--- src/rtl/zcash_fpga_pkg.sv ---
// zcash_fpga_pkg: shared command/reply encodings, packet header and arbiter state
package zcash_fpga_pkg;
  typedef enum logic [31:0] {
    RESET_FPGA               = 32'h0000_0000,
    FPGA_STATUS              = 32'h0000_0001,
    VERIFY_EQUIHASH          = 32'h0000_0100,
    VERIFY_SECP256K1_SIG     = 32'h0000_0101,
    RESET_FPGA_RPL           = 32'h8000_0000,
    FPGA_STATUS_RPL          = 32'h8000_0001,
    FPGA_IGNORE_RPL          = 32'h8000_0002,
    VERIFY_EQUIHASH_RPL      = 32'h8000_0100,
    VERIFY_SECP256K1_SIG_RPL = 32'h8000_0101,
    BLS12_381_INTERRUPT_RPL  = 32'h8000_0200
  } command_t;
  typedef struct packed {
    logic [31:0] len;
    command_t    cmd;
  } header_t;
  localparam int LEN_LSB = $bits(command_t);
  localparam int RESET_FPGA_RPL_LEN = 8;
  localparam int FPGA_STATUS_RPL_LEN = 37;
  typedef enum logic {ARB_IDLE, ARB_XFER} arb_state_t;
endpackage

--- src/rtl/zcash_fpga_rpl_arb_rr_pick.sv ---
// rr_pick: combinational round-robin pick of the first request at or after ptr
module rr_pick #(
  parameter int N = 4,
  localparam int PW = N > 1 ? $clog2(N) : 1
) (
  input  logic [N-1:0]  req,
  input  logic [PW-1:0] ptr,
  output logic [PW-1:0] idx,
  output logic          any
);
  logic [N-1:0] rot;
  assign rot = N'({req, req} >> ptr);
  // lowest set bit of the rotated vector is the winner; map it back to a source index
  always_comb begin
    idx = '0;
    any = 1'b0;
    for (int i = N - 1; i >= 0; i--)
      if (rot[i]) begin
        any = 1'b1;
        idx = PW'((32'(ptr) + 32'(i)) % N);
      end
  end
endmodule

--- src/rtl/zcash_fpga_rpl_arb.sv ---
// zcash_fpga_rpl_arb: round-robin merge of per-source reply packets into one host-bound stream
module zcash_fpga_rpl_arb
  import zcash_fpga_pkg::*;
#(
  parameter int NUM_SRC = 4,
  parameter int DAT_BYTS = 8,
  localparam int MOD_BITS = $clog2(DAT_BYTS),
  localparam int PW = NUM_SRC > 1 ? $clog2(NUM_SRC) : 1
) (
  input  logic                               i_clk,
  input  logic                               i_rst,
  input  logic [NUM_SRC-1:0]                 i_val,
  input  logic [NUM_SRC-1:0][DAT_BYTS*8-1:0] i_dat,
  input  logic [NUM_SRC-1:0]                 i_sop,
  input  logic [NUM_SRC-1:0]                 i_eop,
  input  logic [NUM_SRC-1:0][MOD_BITS-1:0]   i_mod,
  output logic [NUM_SRC-1:0]                 o_rdy,
  output logic                               o_val,
  output logic [DAT_BYTS*8-1:0]              o_dat,
  output logic                               o_sop,
  output logic                               o_eop,
  output logic [MOD_BITS-1:0]                o_mod,
  input  logic                               i_rdy,
  output logic                               o_len_err,
  output logic [31:0]                        o_pkt_cnt
);
  arb_state_t state_q, state_d;
  logic [PW-1:0] grant_q, grant_d, rr_q, rr_d, pick_idx;
  logic pick_any, xfer, out_free, acc, sop, eop, err, err_done_q, err_done_d;
  logic [31:0] hdr_len, exp_new, exp_cur, idx, cnt_q, cnt_d, exp_q, exp_d, pkt_q, pkt_d;
  logic val_q, val_d, sop_q, sop_d, eop_q, eop_d, len_err_q, len_err_d;
  logic [DAT_BYTS*8-1:0] dat_q, dat_d;
  logic [MOD_BITS-1:0] mod_q, mod_d;

  rr_pick #(.N(NUM_SRC)) u_pick (
    .req(i_val & i_sop),
    .ptr(rr_q),
    .idx(pick_idx),
    .any(pick_any)
  );

  // grant handshake, header length tracking and next-state of the output register
  always_comb begin
    xfer = state_q == ARB_XFER;
    out_free = !val_q || i_rdy;
    o_rdy = (xfer && out_free && !i_rst) ? (NUM_SRC'(1) << grant_q) : '0;
    acc = |(o_rdy & i_val);
    sop = i_sop[grant_q];
    eop = i_eop[grant_q];
    hdr_len = i_dat[grant_q][LEN_LSB +: 32];
    exp_new = hdr_len == '0 ? 32'd1 : 32'((33'(hdr_len) + 33'(DAT_BYTS - 1)) >> MOD_BITS);
    idx = sop ? '0 : cnt_q;
    exp_cur = sop ? exp_new : exp_q;
    err = acc && (eop != (idx == exp_cur - 32'd1)) && (sop || !err_done_q);
    cnt_d = acc ? (eop ? '0 : idx + 32'd1) : cnt_q;
    exp_d = (acc && sop) ? exp_new : exp_q;
    err_done_d = acc ? (!eop && (err || (!sop && err_done_q))) : err_done_q;
    state_d = xfer ? ((acc && eop) ? ARB_IDLE : ARB_XFER) : (pick_any ? ARB_XFER : ARB_IDLE);
    grant_d = (!xfer && pick_any) ? pick_idx : grant_q;
    rr_d = (acc && eop) ? (grant_q == PW'(NUM_SRC - 1) ? '0 : grant_q + 1'b1) : rr_q;
    val_d = out_free ? acc : val_q;
    dat_d = acc ? i_dat[grant_q] : dat_q;
    sop_d = acc ? sop : sop_q;
    eop_d = acc ? eop : eop_q;
    mod_d = acc ? i_mod[grant_q] : mod_q;
    len_err_d = err;
    pkt_d = pkt_q + 32'(acc && eop);
  end

  // arbiter FSM and registered output stream
  always_ff @(posedge i_clk)
    if (i_rst) begin
      state_q <= ARB_IDLE;
      grant_q <= '0;
      rr_q <= '0;
      cnt_q <= '0;
      exp_q <= '0;
      err_done_q <= 1'b0;
      val_q <= 1'b0;
      dat_q <= '0;
      sop_q <= 1'b0;
      eop_q <= 1'b0;
      mod_q <= '0;
      len_err_q <= 1'b0;
      pkt_q <= '0;
    end else begin
      state_q <= state_d;
      grant_q <= grant_d;
      rr_q <= rr_d;
      cnt_q <= cnt_d;
      exp_q <= exp_d;
      err_done_q <= err_done_d;
      val_q <= val_d;
      dat_q <= dat_d;
      sop_q <= sop_d;
      eop_q <= eop_d;
      mod_q <= mod_d;
      len_err_q <= len_err_d;
      pkt_q <= pkt_d;
    end

  assign o_val = val_q;
  assign o_dat = dat_q;
  assign o_sop = sop_q;
  assign o_eop = eop_q;
  assign o_mod = mod_q;
  assign o_len_err = len_err_q;
  assign o_pkt_cnt = pkt_q;
endmodule
--- config.mk ---
export PLATFORM = ihp-sg13g2
export DESIGN_NAME = zcash_fpga_rpl_arb
export DESIGN_NICKNAME = d
export VERILOG_FILES = /design/src/rtl/zcash_fpga_pkg.sv /design/src/rtl/zcash_fpga_rpl_arb_rr_pick.sv /design/src/rtl/zcash_fpga_rpl_arb.sv
export SDC_FILE = /design/constraint.sdc
export NUM_CORES = 1
export LEC_CHECK = 0
export BUFFER_PORTS_ARGS = -buffer_cell sg13g2_buf_2
export CAP_MARGIN = 20
export CORE_ASPECT_RATIO = 1.2
export CORE_UTILIZATION = 35
export CTS_BUF_LIST = sg13g2_buf_8 sg13g2_buf_16
export CTS_CLUSTER_SIZE = 7
export DETAILED_ROUTE_END_ITERATION = 7
export SETUP_SLACK_MARGIN = 0.2
export SYNTH_ARGS = -nofsm -noshare
export SYNTH_HDL_FRONTEND = slang
export SYNTH_SLANG_ARGS = --single-unit
--- constraint.sdc ---
create_clock -name i_clk -period 5.76 [get_ports i_clk]
set_clock_uncertainty 0.1 [all_clocks]
set_input_delay 0.288 -clock i_clk [delete_from_list [all_inputs] [get_ports i_clk]]
set_output_delay 0.288 -clock i_clk [all_outputs]
set_load 0.005 [all_outputs]
==> results of run 1 <==
-- worst max-delay path, stage by stage, from the launching register on --
cell and delay, ns:
dfrbpq_1 0.26, buf_1 0.24, buf_1 0.35, mux4_1 0.28
nand3_1 0.34, nor3_2 0.26, buf_1 0.22, nand2_1 0.14
mux2_1 0.16, a21o_1 0.15, nand4_1 0.33, buf_1 0.23
nor4_1 0.28, xnor2_1 0.12, a22oi_1 0.10, nand4_1 0.19
mux2_1 0.18
-- cells by family after synthesis --
kind of cell / Yosys count
other: 1
AOI/OAI and AO/OA: 243
and+or+nand+nor: 628
muxes: 96
DFF: 171
xor gates and xnor gates: 83
buffers and inverters: 180
-- sequential cells by signal, summed over array words and instances (netlist names), 2 cells and up --
| name | flops |
|---|---|
| o_mod | 3 |
| rr_q | 2 |
| grant_q | 2 |
| exp_q | 30 |
| cnt_q | 32 |
| o_dat | 64 |
| o_pkt_cnt | 32 |
-- synth_stat cells (27+ instances only) --
cell      number
xor2_1        38
mux4_1        71
buf_1         94
nor2_1       166
and2_1        30
nand2_1      201
nor3_1        42
buf_2         27
a21oi_1      140
nand4_1       33
o21ai_1       60
dfrbpq_1     171
nand3_1       38
inv_1         38
xnor2_1       45
-- metal layers --
metal,share of wire,global-route usage,vias to the layer above
Metal5,0.0012,0,-
Metal4,0.033,0.000921,6
Metal3,0.42,0.140,305
Metal2,0.54,0.235,5443
Metal1,-,-,6102
-- worst paths after layout --
check | slack (ns) | cells past startpoint | to | start
setup / recovery | 1.70 | 16 | o_len_err$_SDFF_PP0_ | grant_q[0]$_SDFFE_PP0P_
hold / removal | 0.12 | 3 | o_dat[2]$_SDFFE_PP0P_ | i_rst
setup reg to reg | 1.70 | 16 | o_len_err$_SDFF_PP0_ | grant_q[0]$_SDFFE_PP0P_
hold reg to reg | 0.20 | 2 | o_dat[7]$_SDFFE_PP0P_ | o_dat[7]$_SDFFE_PP0P_
-- metrics by stage --
step / utilization / hold WS [ns] / cells / power [mW]
3_5_place_dp: 0.421 / 0.189 / 1931 / 2.12
3_3_place_gp: 0.421 / 0.186 / 1931 / 2.11
5_1_grt: 0.446 / 0.0925 / 1991 / 3.46
6_report: 0.446 / 0.122 / 1991 / 3.34
4_1_cts: 0.446 / 0.0926 / 1991 / 3.35
2_1_floorplan: - / 0.183 / 1572 / 1.97
-- cell type report --
type,instances,area share
multi-input cells,1050,0.435
tie cells,171,0.0446
inverters,38,0.00743
clock buffers,49,0.0540
flip-flops and latches,171,0.301
repair buffers,501,0.156
clock inverters,11,0.00215
-- report_power, final --
part / switching [mW] / total [mW] / internal [mW]
registers: 0.0131 / 1.66 / 1.64
logic: 0.242 / 0.452 / 0.209
clock network: 0.401 / 1.23 / 0.830
total: 0.656 / 3.34 / 2.68
==> results by group, run 1 <==
Run status
  – Status: finished, violations left
  – Violated checks: fanout limit

Placement
  – Detailed Place HPWL: roughly 49000 um
  – GPL Wtd Cong: 0.638
  – Place WS: around 1.8 ns
  – Placed cell area: roughly 0.026 mm^2
  – Buffers on Ports: approximately 400

Timing
  – Pins over their fanout limit: 1
  – Setup TNS: 0 ns
  – Pins Over Slew Limit: 0
  – Fin worst setup slack: around 1.7 ns
  – Worst slew pin tran: between 0.4 and 0.5 ns
  – Endpoints failing setup: 0
  – Worst slew margin: 0.807
  – Min Tclk post-route: ~4.1 ns
  – Fmax: 246 MHz
  – RSZ-0062 raised after global routing: no
  – Hold Fails Final Rpt: 0
  – Tcrit/Tclk final: 0.705

Routing
  – DRC violations left: 0
  – ANT nets after route: 0
  – DRT iter0 DRCs: 795
  – Vias post-DR: between 10k and 15k
  – WL Metal4: 1940 um
  – Drt wl/cell: 29.4 um
  – Vias per cell: ~6.0
  – Routed wl Metal3: roughly 25000 um
  – Drt first pass iters: 4
  – Drt total wl: around 60000 um
  – WL Metal2: approximately 32000 um

Power and ir drop
  – Max VDD drop: about 3.3 mV
  – Leak pwr: between 2000 and 2500 nW
  – Pwr Density: around 120 mW/mm^2

Clock network
  – Post_cts resized: 0
  – Root Driver: buf_8
  – Clock insertion delay at the later pin of the skew report: around 0.38 ns
  – TritonCTS clock tree: built
  – Clk slew on worst S/H paths: ~0.03 ns
  – Cts bufs inserted: 49
  – Clock Tree Buf Depth: 3
  – CTS Hold Bufs: 0
  – Setup bufs post-CTS: 0
  – # H-tree levels: 5
  – Sink Count: ~170

Synthesis
  – Cell count after synthesis: about 1.4k
  – Warnings, synthesis: 1
  – Sequential share of the synthesized area: 0.378
  – Simple-Gate Fraction of Synth Area: 0.244
  – Top-area cell type share of the netlist area: 0.378
  – Largest family of logic cells by synthesized area: simple AND/OR/NAND/NOR gates
  – Synth area leaders: dfrbpq_1 (38%), mux4_1 (12%), nand2_1 (6.6%)
  – Yosys reg bits: about 170
  – Top_reg_cell synth: dfrbpq_1
  – Post-synthesis xor/xnor area fraction: 0.0544
  – Mux cell area share after synthesis: 0.143
  – Avg Synthesized Cell Area: about 16 um^2
  – Yosys top cell by area: dfrbpq_1
  – Count of cell types in the netlist: 36
  – Compound-Gate Fraction of Synth Area: 0.105
  – Synthesized cell area: ~0.022 mm^2

Global routing
  – Total global routing overflow: 0
  – Largest net degree at the start of global routing: 17
  – Number of antenna violations at the first check in global routing: 0
  – First-pass GRT wire length: ~88000 um
  – Vias in the first global route: 12.2k
  – GRT Total Usage: 0.0919

Floorplanning
  – Core area: 0.0624 mm^2
  – Tap Cells: 0
  – Initial Utilization: 0.355
  – Chip width: about 260 um
  – Die Span Y: between 300 and 400 um
  – Io pins: between 300 and 400
  – # rows: slightly above 70
  – Die area: just over 0.08 mm^2

Min path
  – HP Class: primary input to register

Worst setup path
  – Crit path kind: register to register
  – Crit. End Element: register
  – Crit path DAT: 4.22 ns
  – Worst-path fanout max: 8
  – Critical Path RT: between 5 and 6 ns
  – Startpoint types: register

Run
  – Max cap viols: 0

Cells and area
  – # fillers: roughly 3.8k
  – Antenna diodes: 0
  – Most frequent cells in the layout: buf_2 (389), nand2_1 (201), dfrbpq_1 (171), tiehi (171), nor2_1 (166)
  – Most common cell after layout, fill and taps aside: buf_2
  – Post-route cell area: between 0.02 and 0.03 mm^2
  – Register Area: 0.00838 mm^2
  – Multi-input gate area: approximately 0.012 mm^2
  – Share of layout cells above drive strength 1: 0.226
  – Area Overhead vs Synth: 25.7%
  – Final nets: roughly 2.3k
No activity file was read; power rests on OpenSTA's default activity.
==> inputs of run 2 (changes only) <==
==> constraint.sdc (replaced) <==
create_clock -name i_clk -period 3.8 [get_ports i_clk]
set_clock_uncertainty 0.1 [all_clocks]
set_input_delay 0.19 -clock i_clk [delete_from_list [all_inputs] [get_ports i_clk]]
set_output_delay 0.19 -clock i_clk [all_outputs]
set_load 0.005 [all_outputs]
==> run 2 against run 1 <==
Against the previous run: the flow still finishes with violations (fanout limit); non-clock buffer count is 27 higher; clock-buffer cell count stayed put; sequential share of layout area is 0.29 points lower; first-iteration DRC count is 1.1% higher; combinational power is 55% higher; routed wire length is 1.3% higher; final cell count is 1.4% higher; flip-flop and latch count stayed put; global-route usage hardly changed; fmax is 18% higher; setup slack worse by 1.3 ns; register-to-register slack worse by 1.3 ns; critical endpoint unchanged; largest power group unchanged.
==> results by group, run 2 (synthesized netlist as in run 1, its figures left out) <==
Cells and area
  – Area Overhead vs Synth: 26.9%
  – Share of layout cells above drive strength 1: 0.230 (+0.00491)
  – Largest register FFs: 64 (unchanged)
  – Fin util: 0.450 (+0.00439)
  – Antenna diodes: 0 (unchanged)
  – Most common cell after layout, fill and taps aside: buf_2
  – Most frequent cells in the layout: buf_2 (401), nand2_1 (201), dfrbpq_1 (171), tiehi (171), nor2_1 (166)
  – Final nets: 2292 (+1.2%)

Worst setup path
  – Crit path cell chain: buf_4 > buf_1 > mux4_1 > nand4_1 > nor4_1 > mux2_1 > a221oi_1 > and2_2 > nand4_1 > buf_2 > nor4_1 > xor2_1 > a22oi_1 > nand4_1 > buf_4 > mux2_1
  – Largest stage delay on the critical path: 0.33 ns (-0.02 ns)
  – Crit path DAT: 3.58 ns (-0.64 ns)
  – Crit path kind: register to register
  – Crit. End Element: register
  – Worst path top cell family by delay: simple AND/OR/NAND/NOR gates
  – Startpoint types: register
  – Crit-path slowest cell: dfrbpq_1
  – Worst-path fanout max: 8 (unchanged)
  – Crit path top cell by count: nand4_1
  – Flop2flop setup slack: 0.37 ns (-1.33 ns)
  – Buf/Inv on CP: 4 (unchanged)
  – Critical Path RT: 3.95 ns (-1.97 ns)

Timing
  – Fmax: 292 MHz (+18%)
  – Min Tclk post-route: 3.43 ns (-0.633 ns)
  – Hold Fails Final Rpt: 0 (unchanged)
  – Endpoints failing setup: 0 (unchanged)
  – RSZ-0062 raised after global routing: yes
  – Pins Over Slew Limit: 0 (unchanged)
  – Setup TNS: 0 ns (unchanged)
  – Tcrit/Tclk final: 0.902 (+0.197)
  – Fin worst setup slack: 0.374 ns (-1.33 ns)
  – Worst slew margin: 0.837 (+0.0302)
  – Pins over their fanout limit: 1 (unchanged)
  – Worst slew pin tran: 0.408 ns (-0.0757 ns)

Min path
  – HP Class: primary input to register

Clock network
  – Clk slew on worst S/H paths: 0.03 ns (about the same)
  – # H-tree levels: 5 (unchanged)
  – Clock insertion delay at the later pin of the skew report: 0.38 ns (about the same)
  – TritonCTS clock tree: built
  – Root Driver: buf_8
  – Cts bufs inserted: 49 (unchanged)
  – Sink Count: 171 (unchanged)
  – Clock Tree Buf Depth: 3 (unchanged)

Floorplanning
  – Die area: 0.0822 mm^2 (unchanged)
  – Initial Utilization: 0.355 (unchanged)
  – # rows: 72 (unchanged)
  – Chip width: 265 um (unchanged)
  – Core area: 0.0624 mm^2 (unchanged)
  – Io pins: 390 (unchanged)
  – Die Span Y: 311 um (unchanged)
  – Tap Cells: 0 (unchanged)

Power and ir drop
  – Leak pwr: 2290 nW (about the same)
  – Max VDD drop: 5.97 mV (+79%)
  – Pwr Density: 180 mW/mm^2 (+50%)

Routing
  – DRT iter0 DRCs: 804 (+1.1%)
  – ANT nets after route: 0 (unchanged)
  – Drt first pass iters: 4 (unchanged)
  – Vias post-DR: 12.0k (+0.85%)
  – Vias per cell: 5.93 (-0.50%)
  – DRC violations left: 0 (unchanged)
  – Drt total wl: 59200 um (+1.3%)
  – Drt wl/cell: 29.4 um (about the same)

Global routing
  – Total global routing overflow: 0 (unchanged)
  – First-pass GRT wire length: 88500 um (+0.49%)
  – Vias in the first global route: 12.2k (-0.39%)
  – Number of antenna violations at the first check in global routing: 0 (unchanged)
  – GRT Total Usage: 0.0924 (+0.000496)
  – Largest net degree at the start of global routing: 17 (unchanged)

Placement
  – Detailed Place HPWL: 49500 um (+1.5%)
  – Place WS: 0.154 ns (-1.61 ns)
  – GPL Wtd Cong: 0.665 (+4.2%)
  – Buffers on Ports: 389 (unchanged)

Run status
  – Status: finished, violations left
  – Violated checks: fanout limit

Run
  – Max cap viols: 0 (unchanged)
==> run 2: repair_timing <==
| action | in CTS | in global routing |
|---|---|---|
| setup endpoints to repair | 2 | 5 |
| setup buffers | 1 | 9 |
| hold buffers | 1 | 0 |
| endpoints found under the hold margin | 1 | 0 |
| gates cloned | 0 | 0 |
| resized for setup | 1 | 1 |
| pin swaps | 1 | 2 |
==> run 2: final timing paths <==
check,cells after the start,end,startpoint
max,16,o_len_err$_SDFF_PP0_,grant_q[1]$_SDFFE_PP0P_
min,3,cnt_q[27]$_SDFFE_PP0P_,i_rst
max reg2reg,16,o_len_err$_SDFF_PP0_,grant_q[1]$_SDFFE_PP0P_
min reg2reg,2,o_dat[49]$_SDFFE_PP0P_,o_dat[49]$_SDFFE_PP0P_
==> run 2: where the power goes <==
part / switching (mW) / internal [mW]
combinational: 0.372 / 0.327
clock: 0.604 / 1.26
sequential: 0.0198 / 2.49
==> run 2: stage by stage <==
| step | hold WS (ns) | area, um^2 | instances | total power, mW |
|---|---|---|---|---|
| CTS | 0.0354 | 28000 | 2009 | 5.09 |
| detailed placement | 0.192 | 26400 | 1947 | 3.22 |
| global route | 0.0413 | 28100 | 2018 | 5.25 |
| floorplan | 0.183 | 23400 | 1572 | 2.99 |
| finish | 0.0543 | 28100 | 2018 | 5.08 |
| global placement | 0.186 | 26400 | 1947 | 3.21 |
==> run 2: tightest hold or removal path: stages <==
cell and delay, ns:
buf_2 0.06, buf_1 0.17, nor2_1 0.07
==> run 2: routing by layer <==
layer   routed length, um  vias up  track usage  share of wire
Metal1                  -     6155            -              -
Metal2              32300     5475        0.237           0.55
Metal3              24900      327        0.139           0.42
Metal4               2060        0      0.00154          0.035
Metal5                  0        -            0              0
==> run 2: cell type report <==
class | count | area [um^2]
multi-input combinational | 1050 | 12100
sequential | 171 | 8380
inverter | 38 | 207
clock inverter | 11 | 59.9
timing repair buffer | 528 | 4620
tie | 171 | 1240
fill | 3789 | 34300
clock buffer | 49 | 1500
==> inputs of run 3 (changes only) <==
--- a/config.mk
+++ b/config.mk
@@ -12,6 +12,7 @@
 export CTS_BUF_LIST = sg13g2_buf_8 sg13g2_buf_16
 export CTS_CLUSTER_SIZE = 7
 export DETAILED_ROUTE_END_ITERATION = 7
+export MAX_ROUTING_LAYER = Metal4
 export SETUP_SLACK_MARGIN = 0.2
 export SYNTH_ARGS = -nofsm -noshare
 export SYNTH_HDL_FRONTEND = slang
==> run 3 against run 2 <==
Against the previous run: global-route usage is 3.4 points higher; largest power group unchanged; critical path type unchanged; fmax grew 0.51%; clock-buffer cell count unchanged; the run still ends with fanout limit unresolved.
==> results by group, run 3 (synthesized netlist as in run 1, its figures left out) <==
Run status
  – Status: finished, violations left
  – Violated checks: fanout limit

Routing
  – ANT nets after route: 0 (unchanged)
  – DRT iter0 DRCs: 781 (-2.9%)
  – Vias post-DR: 12.0k (+0.017%)
  – Drt total wl: 59200 um (about the same)
  – DRC violations left: 0 (unchanged)
  – Vias per cell: 5.93 (about the same)
  – Drt first pass iters: 5 (+1)
  – WL Metal2: 32500 um (+0.77%)
  – WL Metal4: 1910 um (-7.1%)
  – Drt wl/cell: 29.3 um (about the same)
  – Routed wl Metal3: 24800 um (-0.45%)

Worst setup path
  – Startpoint types: register
  – Largest stage delay on the critical path: 0.33 ns (about the same)
  – R2R depth: 16 (unchanged)
  – Crit path top cell by count: nand4_1
  – Crit path DAT: 3.56 ns (-0.02 ns)
  – Worst r2r dst: o_len_err$_SDFF_PP0_
  – Crit path kind: register to register
  – Crit-path slowest cell: dfrbpq_1
  – Crit path cell chain: buf_4 > buf_1 > mux4_1 > nand4_1 > nor4_1 > mux2_1 > a221oi_1 > and2_2 > nand4_1 > buf_2 > nor4_1 > xor2_1 > a22oi_1 > nand4_1 > buf_4 > mux2_1
  – R2r startpoint: grant_q[1]$_SDFFE_PP0P_
  – Worst path top cell family by delay: simple AND/OR/NAND/NOR gates
  – Buf/Inv on CP: 4 (unchanged)
  – Critical Path RT: 3.96 ns (about the same)
  – Flop2flop setup slack: 0.39 ns (+0.02 ns)
  – Crit. End Element: register
  – Worst-path fanout max: 8 (unchanged)

Timing
  – Hold Fails Final Rpt: 0 (unchanged)
  – Endpoints failing setup: 0 (unchanged)
  – Min Tclk post-route: 3.41 ns (-0.0176 ns)
  – Pins Over Slew Limit: 0 (unchanged)
  – Fmax: 293 MHz (+0.51%)
  – Worst slew margin: 0.818 (-0.0193)
  – Fin worst setup slack: 0.391 ns (+0.0176 ns)
  – Pins over their fanout limit: 1 (unchanged)
  – Worst slew pin tran: 0.457 ns (+0.0484 ns)
  – Setup TNS: 0 ns (unchanged)
  – RSZ-0062 raised after global routing: yes
  – Tcrit/Tclk final: 0.897 (-0.00462)

Clock network
  – Cts bufs inserted: 49 (unchanged)
  – # H-tree levels: 5 (unchanged)
  – Root Driver: buf_8
  – Clk slew on worst S/H paths: 0.03 ns (about the same)
  – Clock Tree Buf Depth: 3 (unchanged)
  – Sink Count: 171 (unchanged)
  – Clock insertion delay at the later pin of the skew report: 0.38 ns (about the same)
  – TritonCTS clock tree: built

Global routing
  – Largest net degree at the start of global routing: 17 (unchanged)
  – Most Crowded Layer GR: Metal2
  – Routing usage on Metal3: 0.139 (about the same)
  – Number of antenna violations at the first check in global routing: 0 (unchanged)
  – First-pass GRT wire length: 88500 um (about the same)
  – Total global routing overflow: 0 (unchanged)
  – GR Util Metal4: 0.00154 (unchanged)
  – GRT Total Usage: 0.127 (+0.0345)
  – Metal2 usage: 0.237 (-0.000461)
  – Vias in the first global route: 12.3k (+0.70%)

Cells and area
  – Most common cell after layout, fill and taps aside: buf_2
  – Share of layout cells above drive strength 1: 0.230 (unchanged)
  – # fillers: 3789 (unchanged)
  – Final nets: 2292 (unchanged)
  – Layout Cells excl Fill: 2018 (unchanged)
  – Largest register FFs: 64 (unchanged)
  – Area Overhead vs Synth: 26.9% (unchanged)
  – Most frequent cells in the layout: buf_2 (401), nand2_1 (201), dfrbpq_1 (171), tiehi (171), nor2_1 (166)
  – Fin util: 0.450 (unchanged)
  – Antenna diodes: 0 (unchanged)

Floorplanning
  – Chip width: 265 um (unchanged)
  – Initial Utilization: 0.355 (unchanged)
  – Die area: 0.0822 mm^2 (unchanged)
  – Die Span Y: 311 um (unchanged)
  – Tap Cells: 0 (unchanged)
  – # rows: 72 (unchanged)
  – Core area: 0.0624 mm^2 (unchanged)
  – Io pins: 390 (unchanged)

Min path
  – HP Class: primary input to register
  – Hold Path Depth: 3 (unchanged)
  – Hold path startpoint: i_rst
  – Hold path endpoint: cnt_q[27]$_SDFFE_PP0P_

Placement
  – Buffers on Ports: 389 (unchanged)
  – Placed insts: 1947 (unchanged)
  – GPL Wtd Cong: 0.846 (+27%)
  – Detailed Place HPWL: 49500 um (unchanged)
  – Place WS: 0.154 ns (unchanged)

Power and ir drop
  – Max VDD drop: 6.00 mV (+0.58%)
  – Pwr Density: 181 mW/mm^2 (+0.11%)
  – Leak pwr: 2290 nW (unchanged)
  – Pwr Total: 5.08 mW (+0.11%)

Run
  – Max cap viols: 0 (unchanged)
## run 3: cell counts in the layout (fill, tap and decap cells not counted)
No cell type changed its count.
## run 3: where the power goes
group          internal [mW]  switching [mW]
combinational          0.327           0.373
sequential              2.49          0.0197
clock                   1.26           0.609
## run 3: metrics by stage
step | hold slack [ns] | cell area [um^2]
floorplan | 0.183 | 23400
global placement | 0.186 | 26400
detailed placement | 0.192 | 26400
CTS | 0.0354 | 28000
global route | 0.0380 | 28100
finish | 0.0445 | 28100
## run 3: area by class of cell
cell class	count	area [um^2]	share of cell area
multi-input cells	1050	12100	0.431
tie cells	171	1240	0.0441
inverters	38	207	0.00735
clock buffers	49	1500	0.0535
flip-flops and latches	171	8380	0.298
repair buffers	528	4620	0.164
clock inverters	11	59.9	0.00213
## run 3: worst max path at each step
stage                            startpoint  cells past startpoint                    to
global placement    grant_q[1]$_SDFFE_PP0P_                     16  o_len_err$_SDFF_PP0_
detailed placement  grant_q[0]$_SDFFE_PP0P_                     16  o_len_err$_SDFF_PP0_
finish              grant_q[1]$_SDFFE_PP0P_                     16  o_len_err$_SDFF_PP0_
global route        grant_q[1]$_SDFFE_PP0P_                     16  o_len_err$_SDFF_PP0_
floorplan           grant_q[0]$_SDFFE_PP0P_                     18  o_len_err$_SDFF_PP0_
CTS                 grant_q[0]$_SDFFE_PP0P_                     16  o_len_err$_SDFF_PP0_
## run 3: what timing repair did
item / CTS / global route
endpoints found under the setup margin: 2 / 5
cloned: 0 / 0
hold endpoints to repair: 1 / 0
hold buffers: 1 / 0
setup buffers: 1 / 9
resized for setup: 1 / 1
pin swaps: 1 / 2
## run 3: worst reg2reg max path, stage delays in order, from the launching register on
cell and delay [ns]:
dfrbpq_1 0.33, buf_4 0.21, buf_1 0.11, mux4_1 0.11, nand4_1 0.27, nor4_1 0.31, mux2_1 0.25, a221oi_1 0.16
and2_2 0.15, nand4_1 0.21, buf_2 0.17, nor4_1 0.28, xor2_1 0.15, a22oi_1 0.10, nand4_1 0.13, buf_4 0.11
mux2_1 0.13
## run 3: metal layers
layer   up-vias  share of wire
Metal1     6147              -
Metal2     5520           0.55
Metal3      292           0.42
Metal4        0          0.032
Metal5        -              0
